[config.mk]
export PLATFORM = asap7
export DESIGN_NAME = counter_sweep_ctrl
export DESIGN_NICKNAME = d
export VERILOG_FILES = /design/src/rtl/counter_sweep_pkg.sv /design/src/rtl/sweep_tick_gen.sv /design/src/rtl/counter_sweep_ctrl.sv
export SDC_FILE = /design/constraint.sdc
export NUM_CORES = 1
export LEC_CHECK = 0
export BUFFER_PORTS_ARGS = -buffer_cell BUFx2_ASAP7_75t_R
export CAP_MARGIN = 25
export CORE_MARGIN = 1.2
export CORE_UTILIZATION = 41
export CORNER = BC
export CTS_CLUSTER_DIAMETER = 10
export DETAILED_ROUTE_END_ITERATION = 10
export HOLD_SLACK_MARGIN = 15.0
export PLACE_DENSITY = 0.71
export SLEW_MARGIN = 40
export SYNTH_ARGS = -nofsm -noshare
export SYNTH_HDL_FRONTEND = slang
export SYNTH_SLANG_ARGS = --single-unit
[constraint.sdc]
# times in ps, capacitances in fF
create_clock -name clk -period 400 [get_ports clk]
set_input_delay 80 -clock clk [delete_from_list [all_inputs] [get_ports clk]]
set_output_delay 80 -clock clk [all_outputs]
set_load 1 [all_outputs]
[src/rtl/counter_sweep_pkg.sv]
// Shared types and constants for the counter sweep sequencer.
package counter_sweep_pkg;

    typedef enum logic [2:0] {
        IDLE,
        LOAD,
        UP,
        DOWN,
        DONE
    } state_t;

    localparam logic MODE_ONESHOT  = 1'b0;
    localparam logic MODE_PINGPONG = 1'b1;

    localparam logic DIR_UP   = 1'b1;
    localparam logic DIR_DOWN = 1'b0;

endpackage

[src/rtl/sweep_tick_gen.sv]
// Step-rate prescaler: counts 0..rate and asserts tick on the terminal value.
module sweep_tick_gen #(
    parameter int RATE_W = 8
) (
    input  logic              clk,
    input  logic              reset,
    input  logic              clear,
    input  logic [RATE_W-1:0] rate,
    output logic              tick
);

    logic [RATE_W-1:0] pre;

    assign tick = (pre == rate);

    always_ff @(posedge clk or negedge reset) begin
        if (!reset) begin
            pre <= '0;
        end else if (clear || tick) begin
            pre <= '0;
        end else begin
            pre <= pre + 1'b1;
        end
    end

endmodule

[src/rtl/counter_sweep_ctrl.sv]
// Sequencer that loads an up/down counter and sweeps it between lo and hi.
module counter_sweep_ctrl
    import counter_sweep_pkg::*;
#(
    parameter int WIDTH  = 4,
    parameter int RATE_W = 8,
    parameter int PASS_W = 4
) (
    input  logic              clk,
    input  logic              reset,
    input  logic              start,
    input  logic              abort,
    input  logic [WIDTH-1:0]  lo,
    input  logic [WIDTH-1:0]  hi,
    input  logic              mode,
    input  logic [PASS_W-1:0] passes,
    input  logic [RATE_W-1:0] rate,
    input  logic [WIDTH-1:0]  count_in,
    output logic              cnt_enable,
    output logic              cnt_set,
    output logic [WIDTH-1:0]  cnt_set_value,
    output logic              cnt_up_down,
    output logic              busy,
    output logic              done,
    output logic              err
);

    state_t            state;
    state_t            state_next;

    logic [WIDTH-1:0]  lo_q;
    logic [WIDTH-1:0]  hi_q;
    logic              mode_q;
    logic [PASS_W-1:0] passes_q;
    logic [RATE_W-1:0] rate_q;
    logic [PASS_W-1:0] pass_cnt;
    logic [PASS_W-1:0] pass_nxt;

    logic              tick;
    logic              at_hi;
    logic              at_lo;
    logic              latch;
    logic              reject;
    logic              pass_inc;
    logic              pass_clr;

    assign at_hi    = (count_in == hi_q);
    assign at_lo    = (count_in == lo_q);
    assign pass_nxt = pass_cnt + 1'b1;

    // Prescaler restarts whenever the state is about to change.
    sweep_tick_gen #(
        .RATE_W (RATE_W)
    ) u_tick_gen (
        .clk   (clk),
        .reset (reset),
        .clear (state_next != state),
        .rate  (rate_q),
        .tick  (tick)
    );

    always_comb begin
        state_next    = state;
        cnt_enable    = 1'b0;
        cnt_set       = 1'b0;
        cnt_set_value = '0;
        cnt_up_down   = DIR_DOWN;
        latch         = 1'b0;
        reject        = 1'b0;
        pass_inc      = 1'b0;
        pass_clr      = 1'b0;

        case (state)
            IDLE: begin
                if (start) begin
                    latch = 1'b1;
                    if (lo > hi) begin
                        reject = 1'b1;
                    end else begin
                        pass_clr   = 1'b1;
                        state_next = LOAD;
                    end
                end
            end
            LOAD: begin
                cnt_set_value = lo_q;
                if (abort) begin
                    state_next = IDLE;
                end else begin
                    cnt_set    = 1'b1;
                    state_next = UP;
                end
            end
            UP: begin
                cnt_up_down = DIR_UP;
                if (abort) begin
                    state_next = IDLE;
                end else begin
                    // Enable is masked at the limit so the counter never overshoots.
                    cnt_enable = tick & ~at_hi;
                    if (at_hi) begin
                        state_next = (mode_q == MODE_PINGPONG) ? DOWN : DONE;
                    end
                end
            end
            DOWN: begin
                cnt_up_down = DIR_DOWN;
                if (abort) begin
                    state_next = IDLE;
                end else begin
                    cnt_enable = tick & ~at_lo;
                    if (at_lo) begin
                        pass_inc = 1'b1;
                        if ((passes_q != '0) && (pass_nxt == passes_q)) begin
                            state_next = DONE;
                        end else begin
                            state_next = UP;
                        end
                    end
                end
            end
            DONE: begin
                state_next = IDLE;
            end
            default: begin
                state_next = IDLE;
            end
        endcase
    end

    assign busy = (state == LOAD) || (state == UP) || (state == DOWN);
    assign done = (state == DONE);

    always_ff @(posedge clk or negedge reset) begin
        if (!reset) begin
            state    <= IDLE;
            lo_q     <= '0;
            hi_q     <= '0;
            mode_q   <= 1'b0;
            passes_q <= '0;
            rate_q   <= '0;
            pass_cnt <= '0;
            err      <= 1'b0;
        end else begin
            state <= state_next;
            err   <= reject;
            if (latch) begin
                lo_q     <= lo;
                hi_q     <= hi;
                mode_q   <= mode;
                passes_q <= passes;
                rate_q   <= rate;
            end
            // Saturate so an endless ping-pong never wraps the pass count.
            if (pass_clr) begin
                pass_cnt <= '0;
            end else if (pass_inc && (pass_cnt != '1)) begin
                pass_cnt <= pass_nxt;
            end
        end
    end

endmodule

[asap7_excerpts/config.mk]
# Some lines of asap7/config.mk
# A value set with ?= is a default, which the design's own settings replace.
export DONT_USE_CELLS          = *x1p*_ASAP7* *xp*_ASAP7*
export DONT_USE_CELLS          += SDF* ICG*
export IO_PLACER_H             ?= M4
export IO_PLACER_V             ?= M5
export MIN_ROUTING_LAYER       ?= M2
export MIN_CLK_ROUTING_LAYER   ?= M4
export MAX_ROUTING_LAYER       ?= M7
[asap7_excerpts/tech.lef]
# Some lines of asap7/lef/asap7_tech_1x_201209.lef
LAYER M2
  TYPE ROUTING ;
  DIRECTION HORIZONTAL ;
  WIDTH 0.018 ;
  PITCH 0.045 0.036 ;
END M2
LAYER M3
  TYPE ROUTING ;
  DIRECTION VERTICAL ;
  PITCH 0.036 ;
  WIDTH 0.018 ;
END M3
LAYER M4
  TYPE ROUTING ;
  DIRECTION HORIZONTAL ;
  PITCH 0.048 ;
  WIDTH 0.024 ;
END M4
LAYER M5
  TYPE ROUTING ;
  DIRECTION VERTICAL ;
  PITCH 0.048 ;
  WIDTH 0.024 ;
END M5
LAYER M6
  TYPE ROUTING ;
  DIRECTION HORIZONTAL ;
  PITCH 0.064 ;
  WIDTH 0.032 ;
END M6
LAYER M7
  TYPE ROUTING ;
  DIRECTION VERTICAL ;
  PITCH 0.064 ;
  WIDTH 0.032 ;
  TYPE ROUTING ;
  DIRECTION VERTICAL ;
END M7
# Some lines of asap7/lef/asap7sc7p5t_28_R_1x_220121a.lef
SITE asap7sc7p5t
  CLASS CORE ;
  SIZE 0.054 BY 0.270 ;
END asap7sc7p5t
[asap7_excerpts/setRC.tcl]
# Some lines of asap7/setRC.tcl
# kohm/um and fF/um, for estimates until the routed wires are extracted.
set_layer_rc -layer M2 -resistance 4.62311E-02 -capacitance 1.84542E-01
set_layer_rc -layer M3 -resistance 3.63251E-02 -capacitance 1.53955E-01
set_layer_rc -layer M4 -resistance 2.03083E-02 -capacitance 1.89434E-01
set_layer_rc -layer M5 -resistance 1.93005E-02 -capacitance 1.71593E-01
set_layer_rc -layer M6 -resistance 1.18619E-02 -capacitance 1.76146E-01
set_layer_rc -layer M7 -resistance 1.25311E-02 -capacitance 1.47030E-01
set_wire_rc -signal -resistance 3.23151E-02 -capacitance 1.73323E-01
set_wire_rc -clock -resistance 5.13971E-02 -capacitance 1.44549E-01
[asap7_excerpts/cells.lib]
/* An excerpt, not the whole library; the values are those that the flow read. It holds, for a
   selection of cell families, the type with the most total area after synthesis of the first run.
   Some cells of the worst setup path after layout of the first run are included. Delay tables are
   given for some arcs of that path, cut to the rows and columns near its slews and loads. Further
   tables are examples, with their first few index points only. Units and nominal conditions, the
   same in each file, are given once. Everything else is left out. */
/* asap7/lib/NLDM/asap7sc7p5t_AO_RVT_FF_nldm_211120.lib.gz */
library (asap7sc7p5t_AO_RVT_FF_nldm_211120) {
  delay_model : table_lookup;
  capacitive_load_unit (1,ff);
  leakage_power_unit : "1pW";
  time_unit : "1ps";
  voltage_unit : "1V";
  input_threshold_pct_fall : 50;
  input_threshold_pct_rise : 50;
  nom_temperature : 0;
  nom_voltage : 0.77;
  output_threshold_pct_fall : 50;
  output_threshold_pct_rise : 50;
  slew_lower_threshold_pct_fall : 10;
  slew_lower_threshold_pct_rise : 10;
  slew_upper_threshold_pct_fall : 90;
  slew_upper_threshold_pct_rise : 90;
  operating_conditions (PVT_0P77V_0C) {
    process : 1;
    temperature : 0;
    voltage : 0.77;
  }
  lu_table_template (delay_template_7x7_x1) {
    variable_1 : input_net_transition;
    variable_2 : total_output_net_capacitance;
  }
  cell (AO21x1_ASAP7_75t_R) {
    area : 0.08748;
    leakage_power () {
      value : 82.0151;
    }
    pin (Y) {
      direction : output;
      function : "(A1 * A2) + (B)";
      max_capacitance : 46.08;
    }
    pin (A1) {
      direction : input;
      capacitance : 0.620008;
    }
    pin (A2) {
      direction : input;
      capacitance : 0.634173;
    }
    pin (B) {
      direction : input;
      capacitance : 0.634463;
    }
  }
  cell (AOI21x1_ASAP7_75t_R) {
    area : 0.11664;
    pin (Y) {
      direction : output;
      function : "(!A1 * !B) + (!A2 * !B)";
      max_capacitance : 23.04;
      timing () {
        related_pin : "A2";
        timing_sense : negative_unate;
        timing_type : combinational;
        cell_rise (delay_template_7x7_x1) {
          index_1 ("5, 10");
          index_2 ("0.72, 1.44, 2.88");
          values ( \
            "7.57595, 9.43794, 13.1391", \
            "8.77546, 10.6628, 14.3608" \
          );
        }
      }
    }
    pin (A1) {
      direction : input;
      capacitance : 1.23979;
    }
    pin (A2) {
      direction : input;
      capacitance : 1.08977;
    }
    pin (B) {
      direction : input;
      capacitance : 1.24162;
    }
  }
}
/* asap7/lib/NLDM/asap7sc7p5t_INVBUF_RVT_FF_nldm_220122.lib.gz */
library (asap7sc7p5t_INVBUF_RVT_FF_nldm_211120) {
  lu_table_template (delay_template_7x7_x1) {
    variable_1 : input_net_transition;
    variable_2 : total_output_net_capacitance;
  }
  cell (BUFx2_ASAP7_75t_R) {
    area : 0.0729;
    pin (Y) {
      direction : output;
      function : "A";
      max_capacitance : 92.16;
      timing () {
        related_pin : "A";
        timing_sense : positive_unate;
        timing_type : combinational;
        cell_rise (delay_template_7x7_x1) {
          index_1 ("10, 20, 40");
          index_2 ("1.44, 2.88, 5.76");
          values ( \
            "14.375, 16.6819, 20.7855", \
            "17.1077, 19.4002, 23.4934", \
            "20.8177, 23.184, 27.2907" \
          );
        }
      }
    }
    pin (A) {
      direction : input;
      capacitance : 0.577042;
    }
  }
  cell (INVx1_ASAP7_75t_R) {
    area : 0.04374;
    pin (Y) {
      direction : output;
      function : "!A";
      max_capacitance : 46.08;
      timing () {
        related_pin : "A";
        timing_sense : negative_unate;
        timing_type : combinational;
        cell_fall (delay_template_7x7_x1) {
          index_1 ("40, 80, 160");
          index_2 ("0.72, 1.44, 2.88, 5.76");
          values ( \
            "9.35102, 13.0167, 18.6943, 27.2499", \
            "11.6061, 16.525, 24.021, 35.6269", \
            "14.0438, 20.6049, 30.6629, 45.8437" \
          );
        }
      }
    }
    pin (A) {
      direction : input;
      capacitance : 0.683716;
    }
  }
}
/* asap7/lib/NLDM/asap7sc7p5t_SIMPLE_RVT_FF_nldm_211120.lib.gz */
library (asap7sc7p5t_SIMPLE_RVT_FF_nldm_250407) {
  lu_table_template (delay_template_7x7) {
    variable_1 : input_net_transition;
    variable_2 : total_output_net_capacitance;
  }
  cell (OR2x2_ASAP7_75t_R) {
    area : 0.08748;
    pin (Y) {
      direction : output;
      function : "(A) + (B)";
      max_capacitance : 92.16;
      timing () {
        related_pin : "A";
        timing_sense : positive_unate;
        timing_type : combinational;
        cell_fall (delay_template_7x7) {
          index_1 ("5, 10, 20, 40");
          index_2 ("1.44, 2.88");
          values ( \
            "16.6202, 19.0773", \
            "17.8061, 20.2612", \
            "20.041, 22.4971", \
            "23.4809, 26.0188" \
          );
        }
      }
    }
    pin (A) {
      direction : input;
      capacitance : 0.574119;
    }
    pin (B) {
      direction : input;
      capacitance : 0.572042;
    }
  }
  cell (OR3x1_ASAP7_75t_R) {
    area : 0.08748;
    pin (Y) {
      direction : output;
      function : "(A) + (B) + (C)";
      max_capacitance : 46.08;
      timing () {
        related_pin : "B";
        timing_sense : positive_unate;
        timing_type : combinational;
        cell_fall (delay_template_7x7) {
          index_1 ("20, 40");
          index_2 ("1.44, 2.88");
          values ( \
            "25.0305, 29.2927", \
            "28.6273, 33.0291" \
          );
        }
      }
    }
    pin (A) {
      direction : input;
      capacitance : 0.653695;
    }
    pin (B) {
      direction : input;
      capacitance : 0.613187;
    }
    pin (C) {
      direction : input;
      capacitance : 0.646268;
    }
  }
  cell (XOR2x2_ASAP7_75t_R) {
    area : 0.16038;
    cell_leakage_power : 157.72;
    leakage_power () {
      value : 157.72;
    }
    pin (Y) {
      direction : output;
      function : "(A * !B) + (!A * B)";
      max_capacitance : 92.16;
    }
    pin (A) {
      direction : input;
      capacitance : 0.995826;
    }
    pin (B) {
      direction : input;
      capacitance : 1.08174;
    }
  }
}
/* asap7/lib/NLDM/asap7sc7p5t_SEQ_RVT_FF_nldm_220123.lib */
library (asap7sc7p5t_SEQ_RVT_FF_nldm_220123) {
  lu_table_template (delay_template_7x7) {
    variable_1 : input_net_transition;
    variable_2 : total_output_net_capacitance;
  }
  power_lut_template (passive_power_template_7x1) {
    variable_1 : input_transition_time;
  }
  cell (DFFASRHQNx1_ASAP7_75t_R) {
    area : 0.37908;
    leakage_power () {
      value : 190.671;
    }
    pin (QN) {
      direction : output;
      function : "IQN";
      max_capacitance : 46.08;
      timing () {
        related_pin : "CLK";
        timing_sense : non_unate;
        timing_type : rising_edge;
        cell_rise (delay_template_7x7) {
          index_1 ("10, 20, 40, 80");
          index_2 ("5.76, 11.52");
          values ( \
            "57.5094, 74.0094", \
            "60.2201, 76.7139", \
            "64.1477, 80.6348", \
            "69.2883, 85.7843" \
          );
        }
      }
    }
    pin (CLK) {
      direction : input;
      capacitance : 0.503152;
      internal_power () {
        when : "(!D * !RESETN * !SETN * !QN)";
        rise_power (passive_power_template_7x1) {
          index_1 ("5, 10, 20");
          values ( \
            "0.3345, 0.32966, 0.324972" \
          );
        }
      }
    }
    pin (D) {
      direction : input;
      capacitance : 0.623429;
    }
    pin (RESETN) {
      direction : input;
      capacitance : 0.802909;
    }
    pin (SETN) {
      direction : input;
      capacitance : 1.16446;
    }
    ff (IQN,IQNN) {
      clear : "!SETN";
      clocked_on : "CLK";
      next_state : "!D";
      preset : "!RESETN";
    }
  }
}
* After elaboration in Yosys (flattened, before gate mapping)
Cells that the tools add are included.
** Word-level totals
- Output and inout port bits :: 10
- Logic and storage cells :: 65
- Bits in read-only memories :: 0
- Memory bits (writable) :: 0
- Latch bits :: 0
- Bits in registers :: 37
- Memories :: 0
** Operators by class
- Add/sub/neg operators :: 2
- Bitwise operators :: 4
- Magnitude comparators :: 1
- Reductions and logical operators :: 8
- Muxes and demuxes :: 31
- Div/mod/pow operators :: 0
- Eq/ne operators :: 10
- Multiply operators :: 0
- Shift operators :: 0
** Operators by type and width (count)
- 3-bit 2-to-1 mux :: 8
- 1-bit 2-to-1 mux :: 16
- 4-bit equality test :: 3
- 4-bit 2-to-1 mux :: 3
- 3-bit one-hot mux with 4 select lines :: 1
- 8-bit by 1-bit adder with 8-bit output, second input constant :: 1
- 8-bit equality test :: 1
- 8-bit 2-to-1 mux :: 1
- 3-bit by 2-bit equality test with 1-bit output, second input constant :: 2
- 4-bit by 1-bit adder with 4-bit output, second input constant :: 1
- 4-bit > comparator :: 1
- 4-bit != test, second input constant :: 1
- 4-bit nonzero test :: 1
- 3-bit by 1-bit equality test with 1-bit output, second input constant :: 1
- 3-bit equality test, second input constant :: 1
- 3-bit zero test :: 1
- 1-bit logical OR :: 3
- 3-bit != test :: 1
- 1-bit bitwise AND :: 2
- 1-bit logical AND :: 2
- 2-bit 2-to-1 mux :: 1
- 1-bit inverter :: 2
- 1-bit one-hot mux with 2 select lines :: 1
- 2-bit nonzero test :: 1

* Longest topological paths before layout
Gate-level depths: netlist of the first run.
- Word-level depth :: 10
- Mapped depth :: 8
- Mapped depth without buffers :: 7

* Modules after synthesis
Synthesis of the first run repeated with hierarchy kept, for this count alone.
** Second synthesis, totals
- Cells, all modules :: 225
- Area total of the unflattened synthesis :: 32.484 µm²
** Modules (own cells, without submodules)
- counter_sweep_ctrl :: seq. area each 10.993 µm², instances 1, cells an instance 179, area an instance 24.815 µm²
- sweep_tick_gen :: seq. area each 3.033 µm², instances 1, cells an instance 46, area an instance 7.669 µm²

* Worst setup path before layout of the first run
OpenSTA, ideal clock, no wires.
- Path kind :: input-to-reg
- Start :: in hi[2]
- End :: reg u_tick_gen.pre[0]
- Cell stages on the path :: 6
- Data required time :: 385.0 ps
- Arrival time :: 229.9 ps
- Library setup time :: 15.0 ps
- Slack :: 155.1 ps
- Path through :: INVx1 AO21x1 AO31x2 AOI211x1 OAI21x1 AND4x2
** On the way
- Word-level cells in the longest chain between the ends :: 7
** RTL lines
- start: declaration :: RTL line counter_sweep_ctrl.sv:14 : input logic [WIDTH-1:0] hi,
- 4-bit > comparator :: RTL line counter_sweep_ctrl.sv:77 : if (lo > hi) begin
- 3-bit 2-to-1 mux :: RTL line counter_sweep_ctrl.sv:77
- 3-bit 2-to-1 mux :: RTL line counter_sweep_ctrl.sv:75 : if (start) begin
- 3-bit one-hot mux with 4 select lines :: RTL line counter_sweep_ctrl.sv:73 : case (state)
- 3-bit != test :: RTL line counter_sweep_ctrl.sv:57 : .clear (state_next != state),
- 1-bit logical OR :: RTL line sweep_tick_gen.sv:19 : end else if (clear || tick) begin
- 8-bit 2-to-1 mux :: RTL line sweep_tick_gen.sv:19
- end signal: assignment :: RTL line sweep_tick_gen.sv:22 : pre <= pre + 1'b1;
- end: declaration :: RTL line sweep_tick_gen.sv:12 : logic [RATE_W-1:0] pre;
No other way between the ends.
A chain may end at the register's enable or synchronous reset.

* Worst setup path in the final report of the first run
- Start :: reg state[0]
- End :: out cnt_enable
** On the way
- Word-level cells in the longest chain between the ends :: 2
** RTL lines
- start: declaration :: RTL line counter_sweep_ctrl.sv:28 : state_t state;
- start signal: assignment :: RTL line counter_sweep_ctrl.sv:145 : state <= state_next;
- 3-bit by 2-bit equality test with 1-bit output :: RTL line counter_sweep_ctrl.sv:73
- 1-bit one-hot mux with 2 select lines (*) :: RTL line counter_sweep_ctrl.sv:73
- end: declaration :: RTL line counter_sweep_ctrl.sv:19 : output logic cnt_enable,
Every way passes the cells marked *; elsewhere a longest branch is shown, timed or not.

* Cells and area after synthesis of the first run, for the excerpt's cell types
** Cells by type
- DFFASRHQNx1 :: count 37, total area 14.026 µm²
- XOR2x2 :: count 18, total area 2.887 µm²
- AO21x1 :: count 25, total area 2.187 µm²
- OR3x1 :: count 13, total area 1.137 µm²
- INVx1 :: count 14, total area 0.612 µm²
- BUFx2 :: count 5, total area 0.364 µm²
- AOI21x1 :: count 3, total area 0.350 µm²
- OR2x2 :: count 4, total area 0.350 µm²
- types not in the excerpt (30) :: count 109, total area 11.751 µm²
- all cells :: count 228, total area 33.665 µm²

* Cell delays on the worst setup path of the routed design of the first run
Loads are pin plus wire capacitance. Wire resistance can move a delay away from a plain table lookup.
** Launch
- Path kind :: reg-to-output
- Clock arrival at the launching flip-flop :: 37.8 ps
** Arcs
- DFFASRHQNx1 :: timing arc CLK to QN, edges rise to rise, wire delay to the input 0.0 ps, input transition 24.4 ps, fanout 11, load 10.35 fF, arc delay 73.6 ps, arrival at the output 111.5 ps
- INVx1 :: timing arc A to Y, edges rise to fall, wire delay to the input 1.3 ps, input transition 73.4 ps, fanout 3, load 2.13 fF, arc delay 19.4 ps, arrival at the output 132.1 ps
- OR3x1 :: timing arc B to Y, edges fall to fall, wire delay to the input 0.1 ps, input transition 25.9 ps, fanout 3, load 2.82 fF, arc delay 30.1 ps, arrival at the output 162.3 ps
- OR2x2 :: timing arc A to Y, edges fall to fall, wire delay to the input 0.3 ps, input transition 19.9 ps, fanout 1, load 1.26 fF, arc delay 19.6 ps, arrival at the output 182.2 ps
- AOI21x1 :: timing arc A2 to Y, edges fall to rise, wire delay to the input 0.1 ps, input transition 7.6 ps, fanout 1, load 1.18 fF, arc delay 9.4 ps, arrival at the output 191.8 ps
- BUFx2 :: timing arc A to Y, edges rise to rise, wire delay to the input 0.2 ps, input transition 13.3 ps, fanout 1, load 1.20 fF, arc delay 14.9 ps, arrival at the output 206.8 ps
** End of the path
- Arrival time :: 206.9 ps
- Data required time :: 320.0 ps
- Slack :: 113.1 ps

==> metrics.md, run 1 <==
| Metric | Value |
|---|---|
| H-tree Lvls | `2` |
| Switching part of the total | `33.3%` |
| Hold WS | `48.3 ps` |
| Fmax | `3.49 GHz` |
| Placement row count | `33` |
| HPWL after detailed placement | `slightly below 500 um` |
| Placed cell area | `just under 40 um^2` |
| Cell Count Post-Placement | `361` |
| Status | `finished, final reports clean` |
| Unrepaired setup endpoints after global routing | `false` |
| Layout area overhead | `19.7%` |
| Number of max-cap violations | `0` |
| Sequential-to-total area share from yosys stat | `41.7%` |
| Synth Area per Inst | `0.148 um^2` |
| Final setup TNS | `0 ps` |
| Critical Path RT | `320 ps` |
| Average wire per standard cell | `1.71 um` |
| Wire length on M3 | `307 um` |
| Netlist cell types | `38` |
| WHS Path Cells | `1` |
| Iteration count of the initial detailed-routing pass | `3` |
| Post-CTS Hold Buffers | `0` |
| Critical path's top delay family | `flip-flops` |
| Slew Viols, Final | `0` |
| CTS Sinks | `37` |
| Number of global-route vias before repair | `2217` |
| Final instance area | `40.3 um^2` |
| Worst Setup End Kind | `output pin` |
| Layout net count | `331` |
| CP startpoint kind | `flop` |
| Ports | `39` |
| Hold Path End | `pass_cnt[3]` |
| P_int | `0.000299 W` |
| Worst flop-to-flop path endpoint | `u_tick_gen.pre[1]` |
| WL M4 | `56 um` |
| Synth Warn # | `1` |
| Number of setup buffers added after CTS | `0` |
| CTS tree | `built` |
| Multi-input logic area | `18.2 um^2` |
| Die W | `about 11 um` |
| Crit path max fanout | `11` |
| Cell Chain, Critical Path | `INVx1 -> OR3x1 -> OR2x2 -> AOI21x1 -> BUFx2` |
| Psw | `between 0.0001 and 0.00015 W` |
| Post_cts resized | `0` |
| Post-Route WL | `about 630 um` |
| Worst-case clock buffer depth | `2` |
| First-pass GRT wire length | `1070 um` |
| Clk_skew | `3.79 ps` |
| Core area | `80.4 um^2` |
| Via count | `around 2300` |
| Slowest CP cell | `DFFASRHQNx1` |
| Ant. Diodes | `0` |
| Path depth of the worst reg2reg path | `5` |
| Starting DRC count in detailed routing | `42` |
| Synth Instances | `between 200 and 250` |
| Critical path type | `flop to output pin` |
| Synth top area share | `a little over two fifths` |
| Period utilization | `71.7%` |
| GP Congestion | `just under 0.6` |
| Flop pwr share | `39.4%` |
| Worst Path Arrival | `207 ps` |
| Max stage delay on crit path | `74 ps` |
| R2r startpoint | `state[0]` |
| VDD IR max | `2400 uV` |
| Worst skew pair latency | `39 ps` |
| Yosys reg bits | `37` |
| CTS clk-pin slew, worst paths | `25 ps` |
| PD cells | `11100 nW/um^2` |
| Starting Density | `41.9%` |
| Synth area leader | `DFFASRHQNx1` |
| Top cells by area, synth | `DFFASRHQNx1, XOR2x2, AO21x1` |
| Via density | `6.32` |
| Final core utilization | `50.2%` |
| Clock power share | `a little under a quarter` |
| Post-Syn Area | `33.7 um^2` |
| Residual DRC count | `0` |
| Root Driver | `BUFx2` |
| Grt ovf | `0` |
| Leak | `20.1 nW` |
| Register area | `14.0 um^2` |
| CP Buf/Inv Count | `2` |
| Chip height | `11.5 um` |
| Gate power share | `37.7%` |
| Hold Vio Cnt, Final | `0` |
| Filler instances | `441` |
| Commonest non-fill, non-tap cell in the layout | `BUFx2` |
| Hold crit path type | `flop to flop` |
| Die area | `131 um^2` |
| Finished Layout Cells | `369` |
| R2R setup slack | `around 140 ps` |
| Largest net degree at the start of global routing | `38` |
| Wire length on M2 | `244 um` |
| GRT Total Usage | `about 6.1%` |
| Slew headroom | `just over 60%` |
| Tmin final | `287 ps` |
| Final setup viols | `0` |
| Post-DRT Antenna Nets | `0` |
| Port bufs | `38` |
| Total CTS buffers | `5` |
| HP Start | `pass_cnt[3]` |
| Worst-Margin Slew | `between 100 and 150 ps` |
| Share of post-route cells with drive strength above 1 | `36.6%` |
| Most frequent cells in the layout | `BUFx2, DFFASRHQNx1, TIEHIx1` |
-- cell type report --
type	instances	area share, %
multi-input combinational	166	45.2
clock buffer	8	2.35
tap	66	4.77
inverter	16	1.81
timing repair buffer	39	7.09
tie	37	4.01
sequential	37	34.8
-- kinds of logic after synthesis --
group | after synthesis | share of synthesized area, %
xor+xnor | 25 | 12.1
compound gates | 51 | 16.7
other cells | 1 | 0.130
buf+inv | 24 | 4.11
flops | 37 | 41.7
simple gates | 90 | 25.3
-- worst max-delay path by stage --
stage / end / from / slack [ps] / cells after the start
floorplan: u_tick_gen.pre[0] / hi[2] / 155 / 6
global placement: cnt_enable / count_in[3] / 128 / 6
detailed placement: u_tick_gen.pre[7] / hi[2] / 124 / 7
CTS: cnt_enable / state[0] / 113 / 5
global route: cnt_enable / state[0] / 105 / 5
finish: cnt_enable / state[0] / 113 / 5
-- stage by stage --
stage                     total power (W)  setup WS (ps)
after floorplan                  0.000323            155
after global placement           0.000348            128
after detailed placement         0.000349            124
after CTS                        0.000450            113
after global routing             0.000464            105
final                            0.000448            113
-- routing by layer --
layer	global-route usage [%]	part of all wire, %	vias to the layer above
M1	-	-	890
M2	14.1	39	1293
M3	11.8	49	127
M4	2.09	8.9	22
M5	2.07	3.5	0
M6	0	0	0
M7	0	0	-
-- cell usage after synthesis --
cell type     n
AO221x1       1
AND3x2        3
XNOR2x2       3
AND2x4        1
OA211x2       7
XOR2x2       18
OR2x2         4
AND3x1       10
OR4x1         3
NOR2x1       25
BUFx4f        1
BUFx3         2
AOI211x1      3
OR3x4         1
OAI21x1       4
AND2x2        8
AO32x1        1
DFFASRHQNx1  37
OR4x2         1
AOI21x1       3
OR5x2         1
OA21x2        4
INVx2         2
AND4x2        6
NAND2x2       1
AND4x1        2
AO21x1       25
TIEHIx1       1
AND5x1        1
OR3x2         1
BUFx2         5
OA22x2        1
NOR3x1        1
OR3x1        13
XNOR2x1       4
AO31x2        2
INVx1        14
NAND2x1       8
-- power by group through the flow --
stage	registers [W]	clock network, W	logic, W
5_1_grt	0.000179	0.000107	0.000177
3_3_place_gp	0.000180	0	0.000167
3_5_place_dp	0.000181	0	0.000169
2_1_floorplan	0.000175	0	0.000149
4_1_cts	0.000177	0.000103	0.000169
6_report	0.000177	0.000102	0.000169
-- state kept, by name, indices dropped and copies added, names as in the netlist --
signal / cells
state: 3
err: 1
mode_q: 1
passes_q: 4
rate_q: 8
pass_cnt: 4
lo_q: 4
hi_q: 4
u_tick_gen.pre: 8
Note: power is estimated with default switching activity, not from simulation.
==> run 2, diff against run 1 <==
ABC_AREA = 1   (was not set)
clock period = 280 ps   (was 400 ps; I/O delays follow)
==> run 2 against run 1 <==
Effect of this change: clock skew increased by 0.33 ps; utilization increased by 0.92 points; clock power increased by 41%; power increased by 81%; sequential power increased by 67%; worst setup slack got worse by 83 ps; sequential share of layout area decreased by 1.4 points; design area increased by 4.3%; critical path depth increased by 1; worst hold slack got worse by 23 ps; count of clock-buffer cells in the layout decreased by 1; critical path type unchanged.
==> metrics.md, run 2 <==
| Metric | Value |
|---|---|
| Post-DRT Antenna Nets | `0 (unchanged)` |
| Slew headroom | `62.3% (was 62.2%)` |
| Post-synthesis compound-gate area fraction | `12.4% (was 16.7%)` |
| Simple-gate share of the synthesized area | `27.5% (was 25.3%)` |
| CTS Sinks | `37 (unchanged)` |
| Status | `finished, final reports clean (unchanged)` |
| Netlist cell types | `28 (was 38)` |
| Number of setup buffers added after CTS | `0 (unchanged)` |
| Number of max-cap violations | `0 (unchanged)` |
| Total CTS buffers | `5 (unchanged)` |
| VDD IR max | `3380 uV (was 2400 uV)` |
| HPWL after detailed placement | `452 um (was 497 um)` |
| Sequential-to-total area share from yosys stat | `39.4% (was 41.7%)` |
| Most used DFF post-synth | `DFFASRHQNx1 (unchanged)` |
| Final core utilization | `51.1% (was 50.2%)` |
| Yosys reg bits | `37 (unchanged)` |
| Placed cell area | `41.1 um^2 (was 39.4 um^2)` |
| Synth Instances | `249 (was 228)` |
| Final instance area | `42.0 um^2 (was 40.3 um^2)` |
| Synth Warn # | `1 (unchanged)` |
| Synth top area share | `39.4% (was 41.7%)` |
| Ports | `39 (unchanged)` |
| Layout net count | `352 (was 331)` |
| GRT Total Usage | `5.37% (was 6.13%)` |
| Worst-case clock buffer depth | `2 (unchanged)` |
| Hold Vio Cnt, Final | `0 (unchanged)` |
| Top Registers | `rate_q: 8 flops, u_tick_gen.pre: 8 flops (unchanged)` |
| Critical path type | `flop to output pin (unchanged)` |
| Top cells by count, synth | `DFFASRHQNx1, NOR2x1, INVx1, AO21x1, XNOR2x2 (was DFFASRHQNx1, AO21x1, NOR2x1, XOR2x2, INVx1)` |
| PD cells | `19300 nW/um^2 (was 11100 nW/um^2)` |
| Placement row count | `33 (unchanged)` |
| Slew Viols, Final | `0 (unchanged)` |
| CTS tree | `built (unchanged)` |
| Average wire per standard cell | `1.44 um (was 1.71 um)` |
| Pre-CTS setup slack | `42.5 ps (was 124 ps)` |
| Starting Density | `43.3% (was 41.9%)` |
| Worst-Margin Slew | `121 ps (about the same)` |
| Post-Syn Area | `35.6 um^2 (was 33.7 um^2)` |
| Critical Path RT | `224 ps (was 320 ps)` |
| Root Driver | `BUFx2 (unchanged)` |
| First-pass GRT wire length | `959 um (was 1070 um)` |
| Chip height | `11.7 um (was 11.5 um)` |
| Die area | `137 um^2 (was 131 um^2)` |
| Synth Area per Inst | `0.143 um^2 (was 0.148 um^2)` |
| Worst skew pair latency | `40 ps (was 39 ps)` |
| Largest net degree at the start of global routing | `44 (was 38)` |
| Crit path max fanout | `3 (was 11)` |
| Adder-cell share of the synthesized area | `0% (unchanged)` |
| Ant. Diodes | `0 (unchanged)` |
| Post-CTS Hold Buffers | `0 (unchanged)` |
| Period utilization | `89.2%` |
| Asr flop ratio synth | `100% (unchanged)` |
| XOR/XNOR share of the synthesized area | `14.0% (was 12.1%)` |
| Iteration count of the initial detailed-routing pass | `4 (was 3)` |
| Layout area overhead | `18.0% (was 19.7%)` |
| Worst Path Arrival | `194 ps (was 207 ps)` |
| Port bufs | `38 (unchanged)` |
| Hold crit path type | `input port to flop (was flop to flop)` |
| Post-Route WL | `561 um (was 631 um)` |
| Grt ovf | `0 (unchanged)` |
| Fmax | `4.00 GHz` |
| Via density | `5.56 (was 6.32)` |
| Tmin final | `250 ps` |
| Clk_skew | `4.12 ps (was 3.79 ps)` |
| Wire length on M3 | `266 um (was 307 um)` |
| Via count | `2170 (was 2332)` |
| Tot Pwr | `0.000811 W (was 0.000448 W)` |
| Top cells by area, synth | `DFFASRHQNx1, NOR2x1, XNOR2x2 (was DFFASRHQNx1, XOR2x2, AO21x1)` |
| Leak | `20.8 nW (was 20.1 nW)` |
| Commonest non-fill, non-tap cell in the layout | `BUFx2 (unchanged)` |
| Post_cts resized | `0 (unchanged)` |
| CP startpoint kind | `flop (unchanged)` |
| WL M4 | `46 um (was 56 um)` |
| Share of post-route cells with drive strength above 1 | `30.2% (was 36.6%)` |
| Residual DRC count | `0 (unchanged)` |
| Synth area leader | `DFFASRHQNx1 (unchanged)` |
| Filler instances | `446 (was 441)` |
| CTS clk-pin slew, worst paths | `28 ps (was 25 ps)` |
| Starting DRC count in detailed routing | `48 (was 42)` |
| Final setup TNS | `0 ps (unchanged)` |
| Wire length on M2 | `218 um (was 244 um)` |
| Number of global-route vias before repair | `2182 (was 2217)` |
| Core area | `82.3 um^2 (was 80.4 um^2)` |
| GP Congestion | `0.584 (was 0.585)` |
| Die W | `11.7 um (was 11.5 um)` |
| Largest family of logic cells by synthesized area | `simple AND/OR/NAND/NOR gates (unchanged)` |
| Setup WS post-layout | `30.2 ps (was 113 ps)` |
| H-tree Lvls | `2 (unchanged)` |
| Most frequent cells in the layout | `BUFx2, DFFASRHQNx1, TIEHIx1 (unchanged)` |
| Unrepaired setup endpoints after global routing | `false (unchanged)` |
| Count leader, synth | `DFFASRHQNx1 (unchanged)` |
| Final setup viols | `0 (unchanged)` |
| Worst Setup End Kind | `output pin (unchanged)` |
==> run 2: cell count changes after synthesis, moves of 4 or more <==
cell and delta:
OA211x2 -7, NOR2x1 +10, XOR2x2 -8, OAI21x1 +5, NAND2x1 +10, OR3x1 -13, BUFx6f +4, INVx1 +16
AND4x2 -6, XNOR2x2 +16, NOR3x1 +9
==> run 2: per-layer routing <==
layer / track usage, % / up-vias / part of all wire [%]
M5: 2.26 / 0 / 5.2
M4: 1.99 / 27 / 8.2
M6: 0 / 0 / 0
M1: - / 886 / -
M7: 0 / - / 0
M3: 10.3 / 94 / 47
M2: 11.8 / 1163 / 39
==> run 2: final cells by class <==
cell class / count / area, um^2 / area share (%)
Multi-Input combinational cell: 170 / 19.2 / 45.7
Tap cell: 66 / 1.92 / 4.58
Clock buffer: 7 / 0.831 / 1.98
Clock inverter: 1 / 0.0875 / 0.208
Timing Repair Buffer: 39 / 2.86 / 6.80
Inverter: 33 / 1.49 / 3.54
Sequential cell: 37 / 14.0 / 33.4
Tie cell: 37 / 1.62 / 3.85
==> run 2: cells by family (layout without fill, tap and decap cells) <==
family                    count (synthesis)  after routing
other                                     1             37
and+or+nand+nor                          95             95
xor gates and xnor gates                 31             31
DFF                                      37             37
AOI/OAI and AO/OA                        44             44
buffers and inverters                    41             80
==> run 2: per-stage QoR <==
step                      hold slack (ps)  instances
after floorplan                      39.1        285
after global placement               50.5        382
final                                25.2        390
after global routing                 22.5        390
after CTS                            24.4        390
after detailed placement             51.1        382
==> run 2: power breakdown <==
part | internal (W) | total (W) | switching, W
registers | 0.000232 | 0.000296 | 0.0000641
clock network | 0.0000747 | 0.000144 | 0.0000694
logic | 0.000194 | 0.000371 | 0.000177
==> run 2: worst paths after layout <==
kind | start | endpoint | slack (ps) | cells past startpoint
min | passes[1] | passes_q[1] | 25 | 2
max in group asynchronous | reset | pass_cnt[3] | 220 | 1
max | lo_q[3] | cnt_enable | 30 | 6
max reg2reg | pass_cnt[0] | u_tick_gen.pre[0] | 46 | 7
min reg2reg | pass_cnt[2] | pass_cnt[2] | 52 | 1
min in group asynchronous | reset | rate_q[4] | 34 | 1
==> run 2: critical path, cell delays in order, from the launching register on <==
cell and delay [ps]:
DFFASRHQNx1 53, XNOR2x2 30, NOR2x1 11, NAND2x2 9
NAND2x1 15, AOI211x1 17, BUFx2 18
==> run 3, diff against run 2 <==
ABC_AREA = not set   (was 1)
==> run 3 against run 2 <==
Effect of this change: maximum frequency decreased by 3.7%; flip-flop and latch count unchanged; worst setup slack got worse by 9.5 ps; critical endpoint unchanged; highest routed layer unchanged.
==> metrics.md, run 3 (synthesis results as in run 1) <==
| Metric | Value |
|---|---|
| GRT Total Usage | `5.73% (was 5.37%)` |
| Cell Count Post-Placement | `365 (was 382)` |
| Largest net degree at the start of global routing | `38 (was 44)` |
| Via density | `6.20 (was 5.56)` |
| Max stage delay on crit path | `61 ps (was 53 ps)` |
| Final setup TNS | `0 ps (unchanged)` |
| Clock power share | `18.6% (was 17.8%)` |
| Iteration count of the initial detailed-routing pass | `4 (unchanged)` |
| Period utilization | `92.6% (was 89.2%)` |
| Number of max-cap violations | `0 (unchanged)` |
| Post_cts resized | `0 (unchanged)` |
| Grt ovf | `0 (unchanged)` |
| Ant. Diodes | `0 (unchanged)` |
| Chip height | `11.5 um (was 11.7 um)` |
| Crit path max fanout | `5 (was 3)` |
| Status | `finished, final reports clean (unchanged)` |
| Clk_skew | `5.18 ps (was 4.12 ps)` |
| Layout area overhead | `20.2% (was 18.0%)` |
| Average wire per standard cell | `1.65 um (was 1.44 um)` |
| Hold Path End | `rate_q[4] (was passes_q[1])` |
| Residual DRC count | `0 (unchanged)` |
| Hold crit path type | `input port to flop (unchanged)` |
| HP Start | `rate[4] (was passes[1])` |
| Die area | `131 um^2 (was 137 um^2)` |
| Cell Chain, Critical Path | `XOR2x2 -> OR4x1 -> OR3x1 -> AOI21x1 -> BUFx2 (was XNOR2x2 -> NOR2x1 -> NAND2x2 -> NAND2x1 -> AOI211x1 -> BUFx2)` |
| Gate power share | `40.4% (was 45.7%)` |
| VDD IR max | `3410 uV (was 3380 uV)` |
| Layout net count | `335 (was 352)` |
| HPWL after detailed placement | `491 um (was 452 um)` |
| Unrepaired setup endpoints after global routing | `false (unchanged)` |
| Filler instances | `457 (was 446)` |
| Die W | `11.5 um (was 11.7 um)` |
| Wire length on M3 | `296 um (was 266 um)` |
| Flop pwr share | `41.0% (was 36.5%)` |
| R2r startpoint | `lo_q[3] (was pass_cnt[0])` |
| Worst-Margin Slew | `116 ps (was 121 ps)` |
| Most frequent cells in the layout | `BUFx2, DFFASRHQNx1, TIEHIx1 (unchanged)` |
| Hold Vio Cnt, Final | `0 (unchanged)` |
| Number of setup buffers added after CTS | `0 (unchanged)` |
| Tmin final | `259 ps (was 250 ps)` |
| Post-Route WL | `616 um (was 561 um)` |
| First-pass GRT wire length | `987 um (was 959 um)` |
| CTS tree | `built (unchanged)` |
| WHS Path Cells | `2 (unchanged)` |
| Hold WS | `25.9 ps (was 25.2 ps)` |
| CP Buf/Inv Count | `1 (unchanged)` |
| Post-CTS Hold Buffers | `0 (unchanged)` |
| Wire length on M2 | `238 um (was 218 um)` |
| Port bufs | `38 (unchanged)` |
| Critical path's top delay family | `flip-flops (unchanged)` |
| Leak | `20.3 nW (was 20.8 nW)` |
| Slew headroom | `63.8% (was 62.3%)` |
| H-tree Lvls | `2 (unchanged)` |
| Core area | `80.4 um^2 (was 82.3 um^2)` |
| Via count | `2311 (was 2170)` |
| Root Driver | `BUFx2 (unchanged)` |
| Switching part of the total | `35.1% (was 38.2%)` |
| Top Registers | `rate_q: 8 flops, u_tick_gen.pre: 8 flops (unchanged)` |
| Post-DRT Antenna Nets | `0 (unchanged)` |
| Placement row count | `33 (unchanged)` |
| Number of global-route vias before repair | `2113 (was 2182)` |
| Path depth of the worst reg2reg path | `6 (was 7)` |
| CP startpoint kind | `flop (unchanged)` |
| Ports | `39 (unchanged)` |
| Fmax | `3.86 GHz (was 4.00 GHz)` |
| Worst Path Arrival | `203 ps (was 194 ps)` |
| Share of post-route cells with drive strength above 1 | `37.5% (was 30.2%)` |
| Finished Layout Cells | `373 (was 390)` |
| Commonest non-fill, non-tap cell in the layout | `BUFx2 (unchanged)` |
| R2R setup slack | `50 ps (was 46 ps)` |
| Worst skew pair latency | `40 ps (about the same)` |
| Slowest CP cell | `DFFASRHQNx1 (unchanged)` |
| P_int | `0.000397 W (was 0.000501 W)` |
| PD cells | `15100 nW/um^2 (was 19300 nW/um^2)` |
| Starting DRC count in detailed routing | `71 (was 48)` |
| Psw | `0.000215 W (was 0.000310 W)` |
| CTS Sinks | `37 (unchanged)` |
| Worst-case clock buffer depth | `2 (unchanged)` |
| Critical path type | `flop to output pin (unchanged)` |
| Worst Setup End Kind | `output pin (unchanged)` |
| Final setup viols | `0 (unchanged)` |
| Worst flop-to-flop path endpoint | `u_tick_gen.pre[7] (was u_tick_gen.pre[0])` |
| Starting Density | `41.9% (was 43.3%)` |
| CTS clk-pin slew, worst paths | `28 ps (about the same)` |
| Total CTS buffers | `5 (unchanged)` |
| GP Congestion | `0.585 (was 0.584)` |
| WL M4 | `56 um (was 46 um)` |
| Slew Viols, Final | `0 (unchanged)` |
| Critical Path RT | `224 ps (about the same)` |
-- run 3: power groups by stage --
stage	logic, W	registers (W)	clock network, W
finish	0.000247	0.000251	0.000114
global route	0.000258	0.000254	0.000120
CTS	0.000247	0.000251	0.000115
detailed placement	0.000247	0.000256	0
global placement	0.000245	0.000256	0
floorplan	0.000213	0.000249	0
-- run 3: layout make-up --
class	count	area (um^2)	share of cell area [%]
Sequential cell	37	14.0	34.7
Clock inverter	1	0.0729	0.180
Timing Repair Buffer	43	3.27	8.07
Tap cell	66	1.92	4.76
Multi-Input combinational cell	166	18.2	45.0
Tie cell	37	1.62	4.00
Clock buffer	7	0.612	1.51
Inverter	16	0.729	1.80
-- run 3: per-stage QoR --
stage,instance area [um^2],utilization [%],worst slack [ps],power [W]
floorplan,35.2,-,59.1,0.000462
global placement,39.8,49.5,44.5,0.000501
detailed placement,39.8,49.5,40.4,0.000503
CTS,40.5,50.4,20.3,0.000613
global route,40.5,50.4,14.0,0.000632
finish,40.5,50.4,20.6,0.000611
-- run 3: layer usage --
layer / track usage [%] / vias up / part of all wire, %
M2: 12.8 / 1258 / 39
M1: - / 896 / -
M6: 0 / 0 / 0
M4: 2.06 / 25 / 9.1
M7: 0 / - / 0
M5: 2.16 / 0 / 4.1
M3: 11.1 / 132 / 48
-- run 3: worst max path at each step --
stage | to | depth (start not counted) | start | slack (ps)
final | cnt_enable | 5 | u_tick_gen.pre[0] | 21
after global routing | cnt_enable | 5 | u_tick_gen.pre[0] | 14
after CTS | cnt_enable | 5 | u_tick_gen.pre[0] | 20
after detailed placement | u_tick_gen.pre[7] | 7 | count_in[3] | 40
after global placement | u_tick_gen.pre[7] | 7 | count_in[3] | 44
after floorplan | u_tick_gen.pre[0] | 6 | hi[2] | 59
